--- config.mk ---
export PLATFORM = ihp-sg13g2
export DESIGN_NAME = risc16f_io_bus
export DESIGN_NICKNAME = d
export VERILOG_FILES = /design/src/rtl/risc16f_io_bus.sv
export SDC_FILE = /design/constraint.sdc
export NUM_CORES = 1
export LEC_CHECK = 0
export ABC_AREA = 1
export BUFFER_PORTS_ARGS = -buffer_cell sg13g2_buf_2
export CAP_MARGIN = 0
export CELL_PAD_IN_SITES_DETAIL_PLACEMENT = 2
export CELL_PAD_IN_SITES_GLOBAL_PLACEMENT = 2
export CORE_MARGIN = 20
export CORE_UTILIZATION = 41
export DETAILED_ROUTE_END_ITERATION = 10
export HOLD_SLACK_MARGIN = 0.12
export PLACE_DENSITY_LB_ADDON = 0.25
export SKIP_LAST_GASP = 1
export SLEW_MARGIN = 20
export SYNTH_ARGS = -nofsm -noshare
export SYNTH_HDL_FRONTEND = slang
export SYNTH_SLANG_ARGS = --single-unit
--- constraint.sdc ---
create_clock -name clk -period 6.9 [get_ports clk]
set_input_delay 0.345 -clock clk [delete_from_list [all_inputs] [get_ports clk]]
set_output_delay 0.345 -clock clk [all_outputs]
set_load 0.01 [all_outputs]
--- src/rtl/risc16f_io_bus.sv ---
// Memory-mapped I/O slave for the risc16f data port: LED registers, a FIFO-fed UART
// transmitter and a 32-bit free-running cycle timer in the window 0x0200-0x020F.
module risc16f_io_bus #(
  parameter int unsigned CLKS_PER_BIT = 217,
  parameter int unsigned FIFO_DEPTH   = 4
) (
  input  logic        clk,
  input  logic        rst,
  input  logic [15:0] daddr,
  input  logic [15:0] ddout,
  input  logic        doe,
  input  logic        dwe,
  output logic        io_sel,
  output logic [15:0] io_dout,
  output logic [23:0] led,
  output logic        uart_tx
);

  localparam int unsigned BaudW = (CLKS_PER_BIT > 1) ? $clog2(CLKS_PER_BIT) : 1;
  localparam int unsigned PtrW  = $clog2(FIFO_DEPTH);
  localparam logic [BaudW-1:0] BaudMax  = BaudW'(CLKS_PER_BIT - 1);
  localparam logic [PtrW:0]    FifoFull = (PtrW + 1)'(FIFO_DEPTH);

  typedef enum logic [1:0] {StIdle, StStart, StData, StStop} state_e;

  // Byte offset bit 0 plays no part in the decode.
  logic unused_addr_bit;
  assign unused_addr_bit = daddr[0];

  logic [2:0] offset;
  logic       wr_en;
  logic       wr_led01, wr_led2, wr_uart, wr_clr, wr_tmr, snap_en;

  assign io_sel   = (daddr[15:4] == 12'h020);
  assign offset   = daddr[3:1];
  assign wr_en    = dwe && io_sel;
  assign wr_led01 = wr_en && (offset == 3'd0);
  assign wr_led2  = wr_en && (offset == 3'd1);
  assign wr_uart  = wr_en && (offset == 3'd2);
  assign wr_clr   = wr_en && (offset == 3'd3);
  assign wr_tmr   = wr_en && (offset == 3'd4);
  assign snap_en  = doe && io_sel && (offset == 3'd4);

  // LED registers
  logic [7:0] led0_q, led1_q, led2_q;

  always_ff @(posedge clk or posedge rst) begin
    if (rst) begin
      led0_q <= 8'h00;
      led1_q <= 8'h00;
      led2_q <= 8'h00;
    end else begin
      if (wr_led01) begin
        led0_q <= ddout[7:0];
        led1_q <= ddout[15:8];
      end
      if (wr_led2) begin
        led2_q <= ddout[7:0];
      end
    end
  end

  assign led = {led2_q, led1_q, led0_q};

  // Timer and high-half snapshot
  logic [31:0] tmr_q, tmr_d;
  logic [15:0] snap_q, snap_d;

  always_comb begin
    tmr_d  = wr_tmr ? 32'h0000_0000 : tmr_q + 32'h0000_0001;
    snap_d = snap_en ? tmr_q[31:16] : snap_q;
  end

  always_ff @(posedge clk or posedge rst) begin
    if (rst) begin
      tmr_q  <= 32'h0000_0000;
      snap_q <= 16'h0000;
    end else begin
      tmr_q  <= tmr_d;
      snap_q <= snap_d;
    end
  end

  // TX FIFO: read pointer plus occupancy count
  logic [7:0]      fifo_mem [FIFO_DEPTH];
  logic [PtrW-1:0] rd_ptr_q, rd_ptr_d, wr_idx;
  logic [PtrW:0]   cnt_q, cnt_d;
  logic            fifo_full, fifo_empty, push_ok, pop;
  logic            ovf_q, ovf_d;

  assign fifo_full  = (cnt_q == FifoFull);
  assign fifo_empty = (cnt_q == '0);
  assign push_ok    = wr_uart && !fifo_full;
  assign wr_idx     = rd_ptr_q + cnt_q[PtrW-1:0];

  always_comb begin
    rd_ptr_d = pop ? rd_ptr_q + 1'b1 : rd_ptr_q;
    unique case ({push_ok, pop})
      2'b10:   cnt_d = cnt_q + 1'b1;
      2'b01:   cnt_d = cnt_q - 1'b1;
      default: cnt_d = cnt_q;
    endcase
    // A dropped push sets ovf even when a clear lands on the same edge.
    if (wr_uart && fifo_full) begin
      ovf_d = 1'b1;
    end else if (wr_clr) begin
      ovf_d = 1'b0;
    end else begin
      ovf_d = ovf_q;
    end
  end

  always_ff @(posedge clk or posedge rst) begin
    if (rst) begin
      rd_ptr_q <= '0;
      cnt_q    <= '0;
      ovf_q    <= 1'b0;
    end else begin
      rd_ptr_q <= rd_ptr_d;
      cnt_q    <= cnt_d;
      ovf_q    <= ovf_d;
    end
  end

  always_ff @(posedge clk) begin
    if (push_ok) begin
      fifo_mem[wr_idx] <= ddout[7:0];
    end
  end

  // Serializer
  state_e         state_q, state_d;
  logic [BaudW-1:0] baud_q, baud_d;
  logic [2:0]     bit_q, bit_d;
  logic [7:0]     shift_q, shift_d;

  always_ff @(posedge clk or posedge rst) begin
    if (rst) begin
      state_q <= StIdle;
      baud_q  <= '0;
      bit_q   <= 3'd0;
      shift_q <= 8'h00;
    end else begin
      state_q <= state_d;
      baud_q  <= baud_d;
      bit_q   <= bit_d;
      shift_q <= shift_d;
    end
  end

  always_comb begin
    state_d = state_q;
    baud_d  = baud_q;
    bit_d   = bit_q;
    shift_d = shift_q;
    pop     = 1'b0;
    uart_tx = 1'b1;
    unique case (state_q)
      StIdle: begin
        if (!fifo_empty) begin
          pop     = 1'b1;
          shift_d = fifo_mem[rd_ptr_q];
          baud_d  = BaudMax;
          state_d = StStart;
        end
      end
      StStart: begin
        uart_tx = 1'b0;
        if (baud_q == '0) begin
          baud_d  = BaudMax;
          bit_d   = 3'd0;
          state_d = StData;
        end else begin
          baud_d = baud_q - 1'b1;
        end
      end
      StData: begin
        uart_tx = shift_q[0];
        if (baud_q == '0) begin
          baud_d  = BaudMax;
          shift_d = {1'b0, shift_q[7:1]};
          if (bit_q == 3'd7) begin
            state_d = StStop;
          end else begin
            bit_d = bit_q + 3'd1;
          end
        end else begin
          baud_d = baud_q - 1'b1;
        end
      end
      StStop: begin
        if (baud_q == '0) begin
          state_d = StIdle;
        end else begin
          baud_d = baud_q - 1'b1;
        end
      end
      default: state_d = StIdle;
    endcase
  end

  // Read mux
  logic busy;
  assign busy = (state_q != StIdle) || !fifo_empty;

  always_comb begin
    io_dout = 16'h0000;
    if (io_sel) begin
      case (offset)
        3'd0:    io_dout = {led1_q, led0_q};
        3'd1:    io_dout = {8'h00, led2_q};
        3'd2:    io_dout = {13'b0, ovf_q, fifo_full, busy};
        3'd4:    io_dout = tmr_q[15:0];
        3'd5:    io_dout = snap_q;
        default: io_dout = 16'h0000;
      endcase
    end
  end

endmodule
==> run summary, run 1 <==
critical path's top delay family -> simple AND/OR/NAND/NOR gates
area leader, netlist -> dfrbpq_1
Final Cell Area -> 13900 um2
Slew Viols, Final -> 0
total power -> 2.55 mW
crit path buf inv count -> 0
CP max stage cell -> nand4_1
Post-CTS Resized -> 0
Chip Width -> 206 um
I/O Buffers -> 76
tap cells -> 0
Die Height -> 206 um
Mapped Area -> 11400 um2
share of layout cells above drive strength 1 -> 0.147
Setup crit start kind -> flop
Setup Fix Bufs, Post-CTS -> 0
Seq/Total Area, Yosys -> 0.565
WP data required -> 7.14 ns
Cell Rows -> 43
Net Sw Frac -> 0.221
worst path arrival time -> 3.33 ns
diodes inserted -> 0
Setup Skew -> 0.00622 ns
Area Growth Syn to Fin -> 22.8%
Post-DRT Antenna Nets -> 0
gr usage total -> 0.0886
# Max-Cap Violations -> 0
status -> finished with violations
Initial DRT Pass Iterations -> 4
Hold WC Path Type -> in2reg
clk slew on worst S/H paths -> 0.03 ns
hold buffers post-CTS -> 0
vias -> 5513
post-synthesis cell count -> 723
Worst-Margin Slew -> 0.390 ns
CTS tree -> built
placed standard-cell area -> 12400 um2
wirelength, routed -> 27700 um
Final setup viols -> 0
die area -> 42600 um2
io pins -> 78
clk sinks -> 131
CP endpoint kind -> flop
setup_tns -> 0 ns
GR Metal4 Demand/Resource -> 0.000316
vias in the first global route -> 5974
violated checks -> max-fanout violations
Root Buffer -> buf_8
Worst VDD drop -> 1.58 mV
Nets -> 938
most common cell after layout, fill and taps aside -> dfrbpq_1
H-tree level count -> 5
most frequent cell on the critical path -> nor3_2
Final period util -> 0.447
cell-internal power -> 1.99 mW
kind of critical path -> reg2reg
DR iter-0 viols -> 231
Psw -> 0.565 mW
clk buf depth -> 3
library cells used by synthesis -> 28
placed cell count -> 851
Max Freq -> 324 MHz
wire length per cell -> 30.6 um
first-pass GRT wire length -> 43000 um
static leakage -> 885 nW
cell area power density -> 183 nW/um2
Final Instance Count excl. Fillers -> 903
DP HPWL -> 20600 um
Final Worst Setup Slack -> 3.81 ns
Worst Path Max Fanout -> 4
DRC Markers -> 0
critical path's largest stage delay -> 0.26 ns
#FFs+latches synth -> 131
Comb pwr share -> 0.132
Global Route Metal2 Usage -> 0.251
most frequent cells in the layout -> dfrbpq_1, inv_1, nand2_1, o21ai_1, buf_2
setup slack at placement -> 3.92 ns
share of the synthesized area in the top cell type -> 0.565
RSZ-0062 raised after global routing -> false
total core area -> 27000 um2
largest net degree at the start of global routing -> 17
post-synthesis area per instance -> 15.7 um2
vias per cell -> 6.11
gpl congestion -> 0.539
ranking of synthesized cells by area -> dfrbpq_1, o21ai_1, nand2_1
max-fanout violation count -> 1
initial antenna violation count -> 0
Sequential Power Share -> 0.486
crit path time final -> 3.09 ns
worst skew pair latency -> 0.37 ns
Final Hold Fails -> 0
Slew HR -> 0.844
Clock Power Share -> 0.383
critical-path cell list -> nand2_2 -> nor3_2 -> nand4_1 -> nor3_2 -> nand4_1 -> nor3_2 -> nand4_1 -> nor3_2 -> nand4_1 -> nor3_2 -> nand4_1 -> nor3_2 -> nand2_1 -> nand2_1 -> nor2b_2
initial core utilization -> 0.421
total congestion overflow -> 0
YS warnings -> 1
TritonCTS Buffers -> 49
GR peak layer -> Metal2
GR Util Metal3 -> 0.119
-- Yosys cell counts --
cell / instances
nor3_1: 32
nand2b_1: 5
xor2_1: 3
a21o_1: 4
buf_1: 33
nand3b_1: 2
nor4_1: 3
dfrbpq_1: 131
nand3_1: 13
nor2b_2: 1
or4_1: 1
mux2_1: 12
and2_1: 4
or2_1: 1
nand2_2: 1
inv_1: 103
a221oi_1: 1
nand4_1: 6
tiehi: 1
a21oi_1: 53
nor3_2: 6
xnor2_1: 8
o21ai_1: 96
a22oi_1: 26
and3_1: 1
nand2_1: 104
nor2_1: 69
nor2b_1: 3
-- final cells by class --
| class | count | area, um2 |
|---|---|---|
| clock buffers | 49 | 1500 |
| clock inverters | 3 | 16.3 |
| fillers | 1684 | 13100 |
| inverters | 103 | 561 |
| multi-input cells | 455 | 4130 |
| flip-flops and latches | 131 | 6420 |
| tie cells | 32 | 232 |
| repair buffers | 130 | 1080 |
-- cells by family (layout without fill, tap and decap cells) --
group | after synthesis | after routing | share of synthesized area
AO/OA/AOI/OAI | 180 | 180 | 0.150
AND/OR/NAND/NOR | 252 | 252 | 0.181
buffers and inverters | 136 | 285 | 0.0705
other | 1 | 32 | 0.000639
XOR/XNOR | 11 | 11 | 0.0141
flip-flops | 131 | 131 | 0.565
multiplexers | 12 | 12 | 0.0192
-- power by group through the flow --
stage / registers, mW / clock network, mW / logic (mW)
2_1_floorplan: 1.23 / 0 / 0.243
3_3_place_gp: 1.24 / 0 / 0.301
3_5_place_dp: 1.25 / 0 / 0.327
4_1_cts: 1.24 / 0.981 / 0.337
5_1_grt: 1.25 / 1.02 / 0.379
6_report: 1.24 / 0.977 / 0.336
-- metrics by stage --
| stage | hold WS (ns) | util |
|---|---|---|
| floorplan | 0.262 | - |
| global placement | 0.271 | 0.460 |
| detailed placement | 0.273 | 0.460 |
| global route | 0.147 | 0.517 |
| CTS | 0.155 | 0.517 |
| finish | 0.175 | 0.517 |
-- sequential cells by signal, summed over array words and instances (netlist names) --
name / flops
baud_q: 8
led2_q: 8
shift_q: 8
snap_q: 16
cnt_q: 3
fifo_mem: 32
state_q: 2
tmr_q: 32
bit_q: 3
ovf_q: 1
led1_q: 8
led0_q: 8
rd_ptr_q: 2
-- worst paths after layout --
check,startpoint,to,slack [ns],cells after the start
max,tmr_q[0],tmr_q[31],3.81,15
min,ddout[9],led1_q[1],0.18,2
max reg2reg,tmr_q[0],tmr_q[31],3.81,15
min reg2reg,rd_ptr_q[0],rd_ptr_q[0],0.28,1
max in group asynchronous,rst,tmr_q[29],5.71,6
min in group asynchronous,rst,tmr_q[1],0.45,3
-- layer usage --
metal   wire length [um]  part of all wire
Metal2             16700              0.60
Metal3             10500              0.38
Metal4               484             0.017
Metal5                 0                 0
-- worst register-to-register path: stages (launching register included) --
cell and delay (ns):
dfrbpq_1 0.22, nand2_2 0.09, nor3_2 0.14, nand4_1 0.26, nor3_2 0.21, nand4_1 0.24
nor3_2 0.23, nand4_1 0.26, nor3_2 0.19, nand4_1 0.26, nor3_2 0.17, nand4_1 0.24
nor3_2 0.20, nand2_1 0.09, nand2_1 0.05, nor2b_2 0.10
No activity file was read; power rests on OpenSTA's default activity.
==> inputs of run 2 (changes only) <==
--- a/config.mk
+++ b/config.mk
@@ -5,13 +5,13 @@
 export SDC_FILE = /design/constraint.sdc
 export NUM_CORES = 1
 export LEC_CHECK = 0
-export ABC_AREA = 1
+export ABC_AREA = 0
 export BUFFER_PORTS_ARGS = -buffer_cell sg13g2_buf_2
 export CAP_MARGIN = 0
 export CELL_PAD_IN_SITES_DETAIL_PLACEMENT = 2
 export CELL_PAD_IN_SITES_GLOBAL_PLACEMENT = 2
 export CORE_MARGIN = 20
-export CORE_UTILIZATION = 41
+export CORE_UTILIZATION = 42
 export DETAILED_ROUTE_END_ITERATION = 10
 export HOLD_SLACK_MARGIN = 0.12
 export PLACE_DENSITY_LB_ADDON = 0.25
==> constraint.sdc (replaced) <==
create_clock -name clk -period 3.1 [get_ports clk]
set_input_delay 0.155 -clock clk [delete_from_list [all_inputs] [get_ports clk]]
set_output_delay 0.155 -clock clk [all_outputs]
set_load 0.01 [all_outputs]
==> run 2 against run 1 <==
The flow still finishes with violations (max-fanout violations). Hold slack lost 0.011 ns. Die area is 3.9% higher. Power up 81%. Synthesized area up 7.4%. Routed wire length is 1.6% lower. Sequential power is 88% higher. First-iteration DRC count fell by 25%. Non-clock buffer count is 6 higher. Final cell count down 16%. Sequential share of layout area shrank 2.6 points. Sequential cell count unchanged.
==> run summary, run 2 <==
status -> finished with violations
violated checks -> max-fanout violations
worst path arrival time -> 2.09 ns
Final setup viols -> 0
Final Instance Count excl. Fillers -> 760
DR iter-0 viols -> 173
HP Start -> daddr[1]
Initial DRT Pass Iterations -> 4
library cells used by synthesis -> 34
vias in the first global route -> 5381
H-tree level count -> 5
first-pass GRT wire length -> 41600 um
most common cell in the netlist -> dfrbpq_1
post-synthesis xor/xnor area fraction -> 0.0440
Cell Rows -> 44
Area Growth Syn to Fin -> 21.1%
most common library cells after synthesis -> dfrbpq_1, mux2_1, nor2_1
post-synthesis cell count -> 587
# Max-Cap Violations -> 0
Setup crit start kind -> primary input
#FFs+latches synth -> 131
critical path launch point -> daddr[10]
Fin Hold WS -> 0.164 ns
share of layout cells above drive strength 1 -> 0.213
Top FF cell, synth -> dfrbpq_1
die area -> 44300 um2
Hold WC Path Type -> in2reg
Seq/Total Area, Yosys -> 0.526
diodes inserted -> 0
RSZ-0062 raised after global routing -> false
I/O Buffers -> 76
TritonCTS Buffers -> 49
max-fanout violation count -> 1
Worst VDD drop -> 3.07 mV
Final period util -> 0.597
Chip Width -> 210 um
Multi-input gate area -> 5220 um2
WP data required -> 3.34 ns
io pins -> 78
DRC Markers -> 0
Worst-Margin Slew -> 0.820 ns
clk slew on worst S/H paths -> 0.02 ns
largest family of logic cells by synthesized area -> multiplexers
largest net degree at the start of global routing -> 17
Max Freq -> 541 MHz
post-synthesis area per instance -> 20.8 um2
gr usage total -> 0.0833
YS warnings -> 1
placed standard-cell area -> 13000 um2
Final Hold Fails -> 0
Root Buffer -> buf_8
cell area power density -> 312 nW/um2
Post-Route Utilization -> 0.523
share of the synthesized area in the top cell type -> 0.526
tap cells -> 0
Nets -> 795
most common cell after layout, fill and taps aside -> dfrbpq_1
kind of critical path -> in2reg
Slew Viols, Final -> 0
wire length per cell -> 35.8 um
CP endpoint kind -> flop
static leakage -> 939 nW
Post-DRT Antenna Nets -> 0
CTS tree -> built
r2r startpoint -> cnt_q[1]
area leader, netlist -> dfrbpq_1
Final Cell Area -> 14800 um2
Setup Skew -> 0.00587 ns
setup_tns -> 0 ns
Slew HR -> 0.673
placed cell count -> 691
Setup Fix Bufs, Post-CTS -> 0
clk buf depth -> 3
worst skew pair latency -> 0.37 ns
compound-cell area share of the yosys netlist -> 0.0480
initial antenna violation count -> 0
total core area -> 28300 um2
gpl congestion -> 0.477
sequential cell area -> 6420 um2
post-synthesis simple-gate area fraction -> 0.154
Top Registers -> fifo_mem (32), tmr_q (32), snap_q (16)
Die Height -> 210 um
crit path time final -> 1.85 ns
wirelength, routed -> 27200 um
ranking of synthesized cells by area -> dfrbpq_1, mux2_1, mux4_1
total congestion overflow -> 0
initial core utilization -> 0.431
fill count -> 1626
most frequent cells in the layout -> dfrbpq_1, mux2_1, buf_2, buf_1
clk sinks -> 131
post-synthesis mux area share -> 0.182
vias per cell -> 6.49
Mapped Area -> 12200 um2
vias -> 4932
DP HPWL -> 19600 um
Worst Path Max Fanout -> 8
[run 2: cell count changes in the layout (fill, tap and decap cells not counted), sizes merged, moves of 10 or more]
cell	before	now
inv	106	21
nand2	105	24
mux2	12	89
o21ai	96	22
a21oi	53	14
nor3	38	14
dlygate4sd3	0	17
mux4	0	16
xnor2	8	21
xor2	3	16
a22oi	26	15
buf	179	168
and2	4	14
nand4	6	16
[run 2: logic make-up (layout without fill, tap and decap cells)]
logic type / Yosys count / count (layout)
AO/OA/AOI/OAI: 58 / 58
XOR/XNOR: 37 / 37
buffers and inverters: 64 / 206
flip-flops: 131 / 131
multiplexers: 105 / 105
other: 1 / 32
AND/OR/NAND/NOR: 191 / 191
[run 2: final cells by class]
| cell class | instances | area share |
|---|---|---|
| tie | 32 | 0.0157 |
| multi-input combinational | 391 | 0.354 |
| clock inverter | 3 | 0.00111 |
| clock buffer | 49 | 0.102 |
| sequential | 131 | 0.434 |
| timing repair buffer | 136 | 0.0866 |
| inverter | 18 | 0.00663 |
[run 2: worst paths after layout]
check / cells past startpoint / slack, ns / to
worst max-delay path: 6 / 1.25 / led2_q[7]
worst min-delay path: 5 / 0.16 / cnt_q[0]
worst max register to register: 6 / 1.36 / fifo_mem[1][5]
worst min register to register: 2 / 0.29 / snap_q[12]
max in group asynchronous: 5 / 2.17 / snap_q[14]
min in group asynchronous: 2 / 0.17 / led2_q[4]
[run 2: metrics by stage]
step	setup slack, ns	total power [mW]
2_1_floorplan	1.03	2.41
3_3_place_gp	0.986	2.44
3_5_place_dp	0.903	2.45
4_1_cts	1.30	4.63
5_1_grt	1.15	4.73
6_report	1.25	4.61
[run 2: power by group]
| part | switching (mW) | internal, mW |
|---|---|---|
| logic | 0.0595 | 0.0564 |
| clock network | 0.638 | 1.53 |
| registers | 0.0210 | 2.31 |
[run 2: repair_timing]
item | in CTS | in global routing
gates resized for setup | 0 | 0
hold endpoints to repair | 59 | 0
hold buffers | 17 | 0
[run 2: per-layer routing]
layer,up-vias,GRT usage,wire (um)
Metal5,-,0,0
Metal4,2,0.000497,341
Metal3,54,0.109,9720
Metal2,2358,0.239,17200
Metal1,2518,-,-
[run 2: worst max-delay path, cell delays in order]
cell     delay (ns)
buf_2          0.07
nor4_2         0.15
nand4_1        0.46
nor2_2         0.30
nand4_1        0.69
mux2_1         0.27
==> inputs of run 3 (changes only) <==
--- a/config.mk
+++ b/config.mk
@@ -11,7 +11,7 @@
 export CELL_PAD_IN_SITES_DETAIL_PLACEMENT = 2
 export CELL_PAD_IN_SITES_GLOBAL_PLACEMENT = 2
 export CORE_MARGIN = 20
-export CORE_UTILIZATION = 42
+export CORE_UTILIZATION = 38
 export DETAILED_ROUTE_END_ITERATION = 10
 export HOLD_SLACK_MARGIN = 0.12
 export PLACE_DENSITY_LB_ADDON = 0.25
==> constraint.sdc (replaced) <==
create_clock -name clk -period 1.5 [get_ports clk]
set_input_delay 0.075 -clock clk [delete_from_list [all_inputs] [get_ports clk]]
set_output_delay 0.075 -clock clk [all_outputs]
set_load 0.01 [all_outputs]
==> run 3 against run 2 <==
Clock power increased by 110%. Via count is 2.4% higher. Power grew 110%. Die area increased by 8.5%. Register-to-register slack lost 1.2 ns. Core utilization fell by 3.2 points. Clock skew is essentially flat. Critical path depth increased by 1. The flow still finishes with violations (max-fanout violations). Non-clock buffer count rose by 42.
==> run summary, run 3 (synthesized netlist as in run 2, its figures left out) <==
DRC Markers -> 0
Setup crit start kind -> primary input
Post-Route Utilization -> 0.490
Worst VDD drop -> 8.80 mV
tap cells -> 0
clk sinks -> 131
vias -> 5051
GR Util Metal3 -> 0.108
Die Height -> 219 um
Setup Fix Bufs, Post-CTS -> 0
r2r startpoint -> baud_q[5]
first-pass GRT wire length -> 42800 um
worst path arrival time -> 1.68 ns
Metal3 WL -> 10100 um
Hold WC Path Type -> in2reg
Setup Skew -> 0.00614 ns
CP endpoint kind -> flop
Worst Path Max Fanout -> 8
Post-DRT Antenna Nets -> 0
Final Cell Area -> 15200 um2
Root Buffer -> buf_8
Final setup viols -> 0
GR Metal4 Demand/Resource -> 0.00239
wirelength, routed -> 27500 um
Chip Width -> 219 um
Area Growth Syn to Fin -> 24.9%
total congestion overflow -> 0
initial core utilization -> 0.393
static leakage -> 1080 nW
RSZ-0062 raised after global routing -> false
clk slew on worst S/H paths -> 0.02 ns
kind of critical path -> in2reg
gpl congestion -> 0.479
HP Start -> daddr[3]
diodes inserted -> 0
Initial DRT Pass Iterations -> 4
Hold Path Stages -> 5
Endpoint, Worst Hold -> tmr_q[22]
setup slack at placement -> 0.0114 ns
# Max-Cap Violations -> 0
total power -> 9.58 mW
crit path time final -> 1.43 ns
max-fanout violation count -> 1
most frequent cells in the layout -> dfrbpq_1, buf_2, mux2_1, buf_1, buf_8
io pins -> 78
Fin Hold WS -> 0.157 ns
Slew HR -> 0.874
Max Freq -> 700 MHz
vias in the first global route -> 5633
clk buf depth -> 3
routed length on Metal4 -> 350 um
Final Worst Setup Slack -> 0.0719 ns
Metal2 WL -> 17100 um
most common cell after layout, fill and taps aside -> dfrbpq_1
gr usage total -> 0.0781
DP HPWL -> 20300 um
Cell Rows -> 46
fill count -> 1876
GR peak layer -> Metal2
CTS tree -> built
Final period util -> 0.952
Final Hold Fails -> 0
DR iter-0 viols -> 179
worst r2r dst -> shift_q[4]
Nets -> 837
R2R depth -> 5
Worst-Margin Slew -> 0.317 ns
status -> finished with violations
largest net degree at the start of global routing -> 17
placed standard-cell area -> 13300 um2
vias per cell -> 6.30
share of layout cells above drive strength 1 -> 0.236
cell area power density -> 629 nW/um2
worst skew pair latency -> 0.37 ns
Slew Viols, Final -> 0
r2r setup slk -> 0.14 ns
Global Route Metal2 Usage -> 0.215
Top Registers -> fifo_mem (32), tmr_q (32), snap_q (16)
H-tree level count -> 5
initial antenna violation count -> 0
I/O Buffers -> 76
WP data required -> 1.75 ns
violated checks -> max-fanout violations
wire length per cell -> 34.3 um
die area -> 48000 um2
TritonCTS Buffers -> 49
total core area -> 31000 um2
-- run 3: cell types whose count changed in the layout (fill, tap and decap cells not counted), sizes merged --
cell,before,now
dlygate4sd3,17,23
buf,168,204
-- run 3: per-layer routing --
layer / vias up / part of all wire
Metal5: - / 0
Metal4: 0 / 0.013
Metal3: 41 / 0.37
Metal2: 2410 / 0.62
Metal1: 2600 / -
-- run 3: critical path: stages --
cell,delay [ns]
dlygate4sd3_1,0.37
buf_2,0.11
dlygate4sd3_1,0.42
nor3_2,0.18
nor2b_1,0.15
buf_2,0.17
mux2_1,0.20
-- run 3: worst max-delay path by stage --
stage                     startpoint        endpoint
final                       daddr[1]  fifo_mem[2][5]
after global routing        daddr[1]      io_dout[8]
after CTS                 state_q[0]      io_dout[0]
after detailed placement   daddr[14]       led1_q[1]
after global placement     daddr[14]       led1_q[5]
after floorplan            daddr[10]       led1_q[0]
-- run 3: area by class of cell --
class                      count  area, um2  share of cell area
sequential                   131       6420               0.422
multi-input combinational    391       5240               0.344
timing repair buffer         178       1710               0.112
clock buffer                  49       1500              0.0988
tie                           32        232              0.0153
inverter                      18       99.8             0.00656
clock inverter                 3       16.3             0.00107
-- run 3: power by group --
group	internal, mW	total, mW	switching, mW
clock network	3.16	4.49	1.33
registers	4.77	4.78	0.0153
logic	0.142	0.303	0.161
-- run 3: what timing repair did --
item,in CTS,in global routing
pin swaps,0,0
hold buffers,23,0
resized for setup,1,9
endpoints found under the setup margin,2,12
endpoints found under the hold margin,69,0
-- run 3: per-stage QoR --
stage / setup TNS (ns) / instances
floorplan: 0 / 618
detailed placement: 0 / 727
CTS: -0.0163 / 802
global placement: 0 / 727
global route: 0 / 802
finish: 0 / 802
